## config.mk

```make
export PLATFORM = asap7
export DESIGN_NAME = seg_scan_mux
export DESIGN_NICKNAME = d
export VERILOG_FILES = /design/src/rtl/seg_scan_mux.sv
export SDC_FILE = /design/constraint.sdc
export NUM_CORES = 1
export LEC_CHECK = 0
export CAP_MARGIN = 5
export CORE_MARGIN = 2.5
export CORE_UTILIZATION = 60
export CORNER = BC
export CTS_CLUSTER_SIZE = 8
export DETAILED_ROUTE_END_ITERATION = 8
export DONT_BUFFER_PORTS = 1
export PLACE_DENSITY_LB_ADDON = 0.08
export SETUP_SLACK_MARGIN = 30.0
export SYNTH_ARGS = -nofsm -noshare
export SYNTH_HDL_FRONTEND = slang
export SYNTH_SLANG_ARGS = --single-unit
```

## constraint.sdc

```tcl
# times in ps, capacitances in fF
create_clock -name clk -period 490 [get_ports clk]
set_clock_uncertainty 20 [all_clocks]
set_input_delay 24.5 -clock clk [delete_from_list [all_inputs] [get_ports clk]]
set_output_delay 24.5 -clock clk [all_outputs]
set_load 1 [all_outputs]
```

## src/rtl/seg_scan_mux.sv

```systemverilog
// rtl/seg_scan_mux.sv - time-multiplexed seven-segment scanner with blanking, brightness and frame snapshot
//
// Purpose:
//   Scans DIGITS segment patterns onto one segment bus with one-cold active-low
//   digit enables. Each slot lasts PRESCALE cycles. The first BLANK cycles of a
//   slot are dark to suppress ghosting. The remaining on-time is scaled by
//   `bright` in STEP-cycle increments. Patterns are sampled once per frame
//   into frame_buf, so upstream updates never tear a displayed frame.
//
// Ports:
//   clk        - system clock, rising edge
//   nrst       - asynchronous active-low reset
//   en         - scan enable
//   bright     - brightness, 0 = off, 15 = full on-time
//   seg_bus    - packed patterns, digit i = seg_bus[8*i +: 8]
//   seg_out    - registered segment bus (a..g,dp), active-high
//   an_out     - registered digit enables, active-low one-cold
//   digit_idx  - slot currently being scanned
//   frame_tick - one-cycle pulse as the scan wraps to digit 0

module seg_scan_mux #(
  parameter  int DIGITS   = 8,
  parameter  int PRESCALE = 50000,
  parameter  int BLANK    = 64,
  localparam int IW       = (DIGITS > 1) ? $clog2(DIGITS) : 1
) (
  input  logic                  clk,
  input  logic                  nrst,
  input  logic                  en,
  input  logic [3:0]            bright,
  input  logic [8*DIGITS-1:0]   seg_bus,
  output logic [7:0]            seg_out,
  output logic [DIGITS-1:0]     an_out,
  output logic [IW-1:0]         digit_idx,
  output logic                  frame_tick
);

  localparam int CW   = $clog2(PRESCALE);
  localparam int STEP = (PRESCALE - BLANK) / 16;
  // BLANK + 15*STEP is always below PRESCALE; one spare bit keeps the
  // threshold arithmetic clear of overflow.
  localparam int TW   = $clog2(PRESCALE + 1) + 1;

  localparam logic [CW-1:0] CNT_LAST  = CW'(PRESCALE - 1);
  localparam logic [IW-1:0] IDX_LAST  = IW'(DIGITS - 1);
  localparam logic [TW-1:0] BLANK_W   = TW'(BLANK);
  localparam logic [TW-1:0] STEP_W    = TW'(STEP);

  logic [CW-1:0]         cnt;
  logic [8*DIGITS-1:0]   frame_buf;
  logic                  en_d;

  logic                  slot_end;
  logic                  last_digit;
  logic                  frame_end;
  logic                  en_rise;
  logic                  on;
  logic [TW-1:0]         cnt_ext;
  logic [TW-1:0]         thresh;
  logic [7:0]            cur_pat;
  logic [DIGITS-1:0]     cur_an;

  // slot_end is gated by en so the cycle in which en falls cannot advance the scan.
  assign slot_end   = en && (cnt == CNT_LAST);
  assign last_digit = (digit_idx == IDX_LAST);
  assign frame_end  = slot_end && last_digit;
  assign en_rise    = en && !en_d;

  assign cnt_ext = TW'(cnt);
  assign thresh  = BLANK_W + TW'(bright) * STEP_W;

  // Full brightness ignores the threshold so the slot stays lit to its last cycle.
  assign on = en && (cnt_ext >= BLANK_W) && ((bright == 4'hF) || (cnt_ext < thresh));

  assign cur_pat = frame_buf[{digit_idx, 3'b000} +: 8];
  assign cur_an  = ~(DIGITS'(1) << digit_idx);

  // Prescaler and slot index
  always_ff @(posedge clk or negedge nrst) begin
    if (!nrst) begin
      cnt       <= '0;
      digit_idx <= '0;
    end else if (!en) begin
      cnt       <= '0;
      digit_idx <= '0;
    end else if (slot_end) begin
      cnt       <= '0;
      digit_idx <= last_digit ? '0 : digit_idx + 1'b1;
    end else begin
      cnt       <= cnt + 1'b1;
    end
  end

  // Frame snapshot: loads when scanning starts and at each frame boundary only.
  always_ff @(posedge clk or negedge nrst) begin
    if (!nrst) begin
      frame_buf <= '0;
    end else if (en_rise || frame_end) begin
      frame_buf <= seg_bus;
    end
  end

  always_ff @(posedge clk or negedge nrst) begin
    if (!nrst) begin
      en_d <= 1'b0;
    end else begin
      en_d <= en;
    end
  end

  // Output register: one cycle behind (cnt, digit_idx). Segments are forced
  // to zero whenever every digit is off.
  always_ff @(posedge clk or negedge nrst) begin
    if (!nrst) begin
      seg_out    <= 8'h00;
      an_out     <= '1;
      frame_tick <= 1'b0;
    end else begin
      frame_tick <= frame_end;
      if (on) begin
        seg_out <= cur_pat;
        an_out  <= cur_an;
      end else begin
        seg_out <= 8'h00;
        an_out  <= '1;
      end
    end
  end

endmodule

```

==> results of run 1 <==
[Yosys cell counts, types with 7 or more instances]
| master | count |
|---|---|
| NAND2x1 | 40 |
| OR4x1 | 11 |
| AO21x1 | 57 |
| NOR2x1 | 45 |
| DFFASRHQNx1 | 101 |
| BUFx6f | 7 |
| OR3x1 | 26 |
| XNOR2x2 | 9 |
| AND2x2 | 8 |
| BUFx2 | 34 |
| OR2x2 | 9 |
| AO21x2 | 40 |
| AND3x1 | 56 |
| INVx1 | 67 |
| OA211x2 | 34 |
[routing by layer]
metal	GRT usage (%)	share of wire [%]
M7	0	0.13
M6	0	0
M5	2.37	4.9
M4	3.29	14
M3	15.9	51
M2	18.0	29
[registers in the layout, indices dropped and copies added (netlist names)]
signal,flops
frame_buf,64
cnt,16
an_out,8
seg_out,8
digit_idx,3
en_d,1
frame_tick,1
[kinds of logic (layout without fill, tap and decap cells)]
group	after synthesis	after routing	share of synthesized area, %
fa+ha+maj	2	2	0.312
other cells	1	101	0.0520
xor+xnor	11	11	2.10
flops	101	101	45.5
compound gates	166	166	21.3
buf+inv	112	374	8.30
simple gates	209	209	22.4
[worst max-delay path: stages, from the launching register on]
cell,delay (ps)
DFFASRHQNx1,60
OR3x1,32
OR2x2,23
OR4x1,40
OR4x2,72
NAND2x2,26
BUFx6f,26
NOR2x1,23
AO21x1,20
BUFx2,14
BUFx2,13
[power groups by stage]
stage | logic, mW | registers [mW] | clock network (mW)
after global placement | 0.102 | 0.282 | 0
after global routing | 0.199 | 0.278 | 0.190
after CTS | 0.156 | 0.276 | 0.181
after floorplan | 0.106 | 0.280 | 0
final | 0.193 | 0.278 | 0.183
after detailed placement | 0.104 | 0.282 | 0
[final timing paths]
| path | startpoint | to | slack [ps] |
|---|---|---|---|
| setup reg to reg | cnt[1] | frame_buf[48] | 77 |
| hold reg to reg | cnt[4] | cnt[4] | 37 |
| hold / removal | nrst | frame_buf[18] | -6 |
| setup / recovery | cnt[1] | frame_buf[48] | 77 |
| max in group asynchronous | nrst | an_out[3] | 374 |
| min in group clk | seg_bus[4] | frame_buf[4] | 0.9 |
[metrics by stage]
stage          cell area (um^2)  util, %
2_1_floorplan              88.5        -
3_3_place_gp               87.3     63.9
3_5_place_dp               87.3     63.9
4_1_cts                     101     73.6
5_1_grt                     110     80.6
6_report                    110     80.6
[layout make-up]
| type | instances | area share (%) |
|---|---|---|
| well taps | 86 | 2.28 |
| clock buffers | 12 | 1.27 |
| repair buffers | 290 | 19.5 |
| flip-flops and latches | 101 | 34.7 |
| clock inverters | 4 | 0.318 |
| inverters | 68 | 2.71 |
| multi-input cells | 388 | 35.2 |
| tie cells | 101 | 4.01 |
==> flow_summary.yaml, run 1 <==
clock_tree:
  cts_max_level: 3
  path_clk_slew_ps: 24
  clockRootBuffer: "BUFx4"
  cts_made_buffers: 9
  cts_tree: "done"
  cts_hold_buffers: 155
  clock_latency_ps: 52
  clock-sinks: 101
  clockBufferDepth: 2
  post-cts-setup-buffers: 0
floorplan:
  start_util_pct: 61.6
  core-area_um2: 137
  die_w_um: 16.8
  die_h_um: 16.8
  io-pin-count: 91
  dieArea_um2: 284
  rows: 43
synthesis:
  syn_inst: 602
  yosys-top-cells-area: "DFFASRHQNx1 (46%), AO21x1 (5.9%), AND3x1 (5.8%)"
  ys_seq_elements: 101
  yosysUniqueCellTypes: 39
  ys_warn_count: 1
  async_reset_ff_share_pct: 100
  synth-main-ff-cell: "DFFASRHQNx1"
  synth_top_cell_by_area: "DFFASRHQNx1"
  avgSynthCellArea_um2: 0.140
  synth.top_cell.area_share_pct: 45.5
  yosysSeqAreaShare_pct: 45.5
  syn_area_um2: 84.1
routing:
  dr.pass1.iters: 4
  m2Wirelength_um: 688
  wl_m4_um: 344
  via_per_inst: 7.28
  wire_per_inst_um: 2.26
  drt_iter0_markers: 288
  routed_wirelength_um: 2380
  drc_errors: 0
  ant_nets: 0
  dr_total_vias: 7639
  wl_m3_um: 1220
sta:
  rsz0062_at_grt: "false"
  setup_viol: 0
  fin_crit_sh_pct: 84.3
  fin_tns_setup_ps: 0
  hold_viol: 5
  setup_ws_ps: 76.9
  hold_ws_ps: -5.67
  final.min_clock_period_ps: 413
  fmax_ghz: 2.42
  tightest_slew_ps: 240
  max_slew_margin_pct: 24.9
  final_max_slew_viol_count: 0
layout:
  final_common_cell: "BUFx2"
  nNetsFinal: 1030
  stdcell_count: 1050
  antennaDiodeCount: 0
  seqCellArea_um2: 38.3
  drive_gt1_share_pct: 44.1
  multi_input_area_um2: 38.8
  layout_common_cells: "BUFx2 (286), DFFASRHQNx1 (101), TIEHIx1 (101), INVx1 (67), AO21x1 (57)"
  syn_to_final_growth_pct: 31.0
  fillers: 541
critical_path:
  cp-start-kind: "register"
  required_ps: 518
  path_max_fanout: 70
  critical_path_class: "register to register"
  arrival_ps: 442
  rr_worst_depth: 10
  end_kind: "register"
pwr:
  pwr-share-clk_pct: 28.0
  p_seq_share_pct: 42.5
  leakage_nw: 53.7
  p_int_mw: 0.446
  finalPower_mw: 0.654
  power.density_mw_per_mm2: 5930
  power_switching_mw: 0.208
  ir_worst_vdd_v: 0.00328
  switching_share_pct: 31.9
  comb_power_share_pct: 29.5
grt:
  grt_usage_pct: 8.09
  grt_start_max_net_pins: 102
  overflow: 0
  grt_first_pass_wirelength_um: 3000
  first_global_vias: 5895
flow_run:
  max_cap_violations: 0
outcome:
  failed_checks: "hold timing"
  outcome: "finished, violations left"
worst_hold_path:
  hold_class: "input pin to async pin"
place:
  gp_congestion: 0.555
  hpwl_um: 1260
  placed_cells: 747
  dp_slack_ps: 131
  io_buffers: 0
(Power assumes the default switching activity.)
==> run 2: changes to the inputs <==
Settings changed: CORE_UTILIZATION 60 to 57.
Clock period 490 ps to 380 ps, I/O delays scaled along.
==> flow_summary.yaml, run 2 (same netlist as run 1, synthesis figures left out) <==
pwr:
  finalPower_mw: 0.874
  power_switching_mw: 0.277
  pwr-share-clk_pct: 29.6
  p_seq_share_pct: 40.9
  power.density_mw_per_mm2: 7590
  ir_worst_vdd_v: 0.00290
  p_int_mw: 0.597
  switching_share_pct: 31.7
  comb_power_share_pct: 29.6
  leakage_nw: 57.4
critical_path:
  end_kind: "register"
  required_ps: 399
  worst_path_max_delay_cell: "DFFASRHQNx1"
  critical_path_class: "register to register"
  path_max_fanout: 34
  cp-start-kind: "register"
  cp_cell_sequence: "OR3x1, OR2x2, OR4x1, OR4x2, NAND2x2, BUFx6f, AO21x2, BUFx2"
  max_stage_delay_ps: 59
  arrival_ps: 368
outcome:
  outcome: "finished, violations left"
  failed_checks: "hold timing"
layout:
  syn_to_final_growth_pct: 36.9
  nNetsFinal: 1088
  top_register: "frame_buf"
  final_common_cell: "BUFx2"
  drive_gt1_share_pct: 47.3
  stdcell_count: 1110
  largest_register_ffs: 64
  seqCellArea_um2: 38.3
  antennaDiodeCount: 0
  layout_common_cells: "BUFx2 (335), DFFASRHQNx1 (101), TIEHIx1 (101), INVx1 (67), AO21x1 (57)"
  final_util_pct: 80.1
  fillers: 559
  top_regs: "frame_buf x64, cnt x16"
  multi_input_area_um2: 38.8
sta:
  max_slew_margin_pct: 37.3
  fin_crit_sh_pct: 91.8
  final.min_clock_period_ps: 349
  tightest_slew_ps: 201
  rsz0062_at_grt: "false"
  fin_tns_setup_ps: 0
  hold_ws_ps: -1.82
  final_max_slew_viol_count: 0
  setup_ws_ps: 31.0
  hold_viol: 2
  setup_viol: 0
  fmax_ghz: 2.87
routing:
  ant_nets: 0
  drt_iter0_markers: 240
  wire_per_inst_um: 2.23
  via_per_inst: 6.94
  dr_total_vias: 7701
  drc_errors: 0
  routed_wirelength_um: 2470
  dr.pass1.iters: 4
clock_tree:
  clock_latency_ps: 53
  cts_made_buffers: 9
  cts_max_level: 3
  clockBufferDepth: 2
  clockRootBuffer: "BUFx4"
  clock-sinks: 101
  path_clk_slew_ps: 23
  cts_tree: "done"
floorplan:
  rows: 44
  io-pin-count: 91
  start_util_pct: 58.5
  die_h_um: 17.1
  dieArea_um2: 294
  core-area_um2: 144
  die_w_um: 17.1
worst_hold_path:
  hold_class: "input pin to async pin"
grt:
  overflow: 0
  first_global_vias: 6064
  grt_first_pass_wirelength_um: 3040
  grt_usage_pct: 7.83
  grt_start_max_net_pins: 102
flow_run:
  max_cap_violations: 0
place:
  dp_slack_ps: 60.7
  gp_congestion: 0.547
  placed_cells: 757
  hpwl_um: 1300
  io_buffers: 0
==> run 2: changes by cell type in the layout (fill, tap and decap cells not counted), sizes merged <==
cell and delta:
INV -1, BUF +58, CKINVDC +1
==> run 2: per-stage QoR <==
stage	hold slack [ps]	cell area, um^2
global route	0.787	115
CTS	-39.9	102
floorplan	-26.8	88.5
global placement	-9.99	88.2
finish	-1.82	115
detailed placement	-10.0	88.2
==> run 2: area by class of cell <==
| class | count | share of cell area, % |
|---|---|---|
| Clock buffer | 12 | 1.35 |
| Timing Repair Buffer | 348 | 22.5 |
| Tap cell | 88 | 2.23 |
| Multi-Input combinational cell | 388 | 33.7 |
| Sequential cell | 101 | 33.2 |
| Tie cell | 101 | 3.84 |
| Inverter | 68 | 2.60 |
| Clock inverter | 4 | 0.544 |
==> run 2: final timing paths <==
kind | startpoint | to | slack [ps] | cells after the start
worst max register to register | cnt[1] | frame_buf[7] | 31 | 8
max in group asynchronous | nrst | frame_buf[58] | 275 | 5
worst min register to register | frame_buf[9] | frame_buf[9] | 38 | 2
min in group clk | bright[2] | seg_out[2] | 2 | 4
worst max-delay path | cnt[1] | frame_buf[7] | 31 | 8
worst min-delay path | nrst | frame_buf[15] | -2 | 5
==> run 2: timing repair <==
action / 4_1_cts / 5_1_grt
hold endpoints to repair: 201 / 65
setup buffers: 0 / 0
hold buffers: 156 / 181
endpoints found under the setup margin: 0 / 0
==> run 2: worst max-delay path, delay by kind of cell, from the launching register on <==
family | cells | cell delay (ps)
and+or+nand+nor | 5 | 168
DFF | 1 | 59
buffers and inverters | 2 | 45
AOI/OAI and AO/OA | 1 | 24
==> run 2: power by group through the flow <==
stage                     sequential, mW  combinational (mW)  clock [mW]
after global routing               0.358               0.266       0.269
after floorplan                    0.361               0.137           0
after global placement             0.363               0.133           0
after CTS                          0.355               0.196       0.255
after detailed placement           0.363               0.135           0
final                              0.357               0.258       0.259
==> run 2: metal layers <==
layer  vias to the layer above  wire, um  global-route usage [%]
M7                           -         0                       0
M6                           0         0                       0
M5                           0       124                    2.29
M4                         101       327                    3.29
M3                         753      1290                    15.7
M2                        4053       731                    16.8
M1                        2794         -                       -
==> run 3: changes to the inputs <==
Settings changed: REMOVE_ABC_BUFFERS set to 1.
==> flow_summary.yaml, run 3 (same netlist as run 1, synthesis figures left out) <==
routing:
  drc_errors: 0
  ant_nets: 0
  dr_total_vias: 7740
  wl_m3_um: 1240
  via_per_inst: 6.99
  routed_wirelength_um: 2400
  m2Wirelength_um: 730
  wire_per_inst_um: 2.17
  dr.pass1.iters: 4
  drt_iter0_markers: 270
  wl_m4_um: 331
critical_path:
  worst_path_max_delay_cell: "DFFASRHQNx1"
  timing.rr.end: "frame_buf[34]"
  setup.worst_path.end: "frame_buf[34]"
  cpLargestDelayFamily: "simple AND/OR/NAND/NOR gates"
  max_stage_delay_ps: 66
  path_depth: 9
  arrival_ps: 372
  r2r_start: "cnt[11]"
  critPathLaunch: "cnt[11]"
  rr_worst_depth: 9
  end_kind: "register"
  cp-start-kind: "register"
  required_ps: 408
  path_buf_inv: 3
  cp_cell_sequence: "AND5x1, INVx1, OR4x1, OR4x2, NAND2x2, BUFx6f, NOR2x1, AO21x2, BUFx2"
  path_max_fanout: 36
  critical_path_class: "register to register"
  reg2reg_setup_slack_ps: 36
layout:
  final_common_cell: "BUFx2"
  top_register: "frame_buf"
  drive_gt1_share_pct: 47.2
  layout_common_cells: "BUFx2 (335), DFFASRHQNx1 (101), TIEHIx1 (101), INVx1 (67), AO21x1 (57)"
  nNetsFinal: 1086
  fin_area_um2: 115
  antennaDiodeCount: 0
  syn_to_final_growth_pct: 36.6
  largest_register_ffs: 64
  top_regs: "frame_buf x64, cnt x16"
floorplan:
  start_util_pct: 58.5
  dieArea_um2: 294
  io-pin-count: 91
  die_h_um: 17.1
  rows: 44
  core-area_um2: 144
  die_w_um: 17.1
place:
  gp_congestion: 0.572
  io_buffers: 0
  hpwl_um: 1260
  place_area_um2: 88.1
sta:
  final.min_clock_period_ps: 344
  fin_crit_sh_pct: 90.4
  final_max_slew_viol_count: 0
  max_slew_margin_pct: 40.2
  fmax_ghz: 2.91
  tightest_slew_ps: 191
  hold_ws_ps: -1.84
  rsz0062_at_grt: "false"
  hold_viol: 1
  setup_viol: 0
grt:
  first_global_vias: 5936
  grt_start_max_net_pins: 102
  grt_first_pass_wirelength_um: 3050
  grt_usage_pct: 7.89
  overflow: 0
pwr:
  power.density_mw_per_mm2: 7590
  leakage_nw: 57.1
  ir_worst_vdd_v: 0.00328
  finalPower_mw: 0.873
outcome:
  outcome: "finished, violations left"
  failed_checks: "hold timing"
clock_tree:
  path_clk_slew_ps: 23
  clockRootBuffer: "BUFx4"
  clock-sinks: 101
  clockBufferDepth: 2
  cts_tree: "done"
  post-cts-setup-buffers: 0
  cts_max_level: 3
  clock_latency_ps: 51
  cts_made_buffers: 9
worst_hold_path:
  hold_class: "input pin to async pin"
flow_run:
  max_cap_violations: 0
==> run 3: final cells by class <==
cell class,count,area [um^2]
inverter,68,2.99
tap,88,2.57
clock inverter,3,0.481
sequential,101,38.3
clock buffer,13,1.69
fill,585,28.8
tie,101,4.42
multi-input combinational,388,38.8
timing repair buffer,346,25.7
==> run 3: how the worst min path moves through the flow <==
| stage | cells past startpoint | end | slack (ps) |
|---|---|---|---|
| after floorplan | 0 | an_out[0] | -27 |
| after global placement | 0 | cnt[7] | -10 |
| after detailed placement | 0 | frame_tick | -10 |
| after CTS | 2 | frame_buf[33] | -40 |
| after global routing | 4 | seg_out[5] | 2 |
| final | 5 | cnt[8] | -2 |
==> run 3: where the power goes <==
| group | internal [mW] | leakage [nW] | switching [mW] |
|---|---|---|---|
| Sequential | 0.333 | 11.3 | 0.0235 |
| Clock | 0.119 | 1.62 | 0.140 |
| Combinational | 0.152 | 44.2 | 0.105 |
==> run 3: metrics by stage <==
step	setup WS, ps	cells	setup TNS, ps	util (%)	hold slack (ps)
floorplan	-105	658	-6566	-	-26.8
global placement	65.3	756	0	61.3	-10.0
detailed placement	61.6	756	0	61.3	-9.78
CTS	46.7	929	0	70.9	-40.0
global route	30.3	1108	0	80.0	2.21
finish	36.4	1108	0	80.0	-1.84
==> run 3: repair_timing <==
action / CTS / global route
hold buffers: 157 / 179
setup endpoints to repair: 0 / 0
endpoints found under the hold margin: 199 / 64
==> run 3: worst reg2reg max path, delay by kind of cell, from the launching register on <==
kind                   cells  stage delay (ps)
and+or+nand+nor            5              177
DFF                        1               66
buffers and inverters      3               59
AOI/OAI and AO/OA          1               20
==> run 3: metal layers <==
layer	track usage (%)	share of wire [%]
M2	17.5	30
M3	15.4	52
M4	2.70	14
M5	2.83	4.2
M6	0	0
M7	0	0
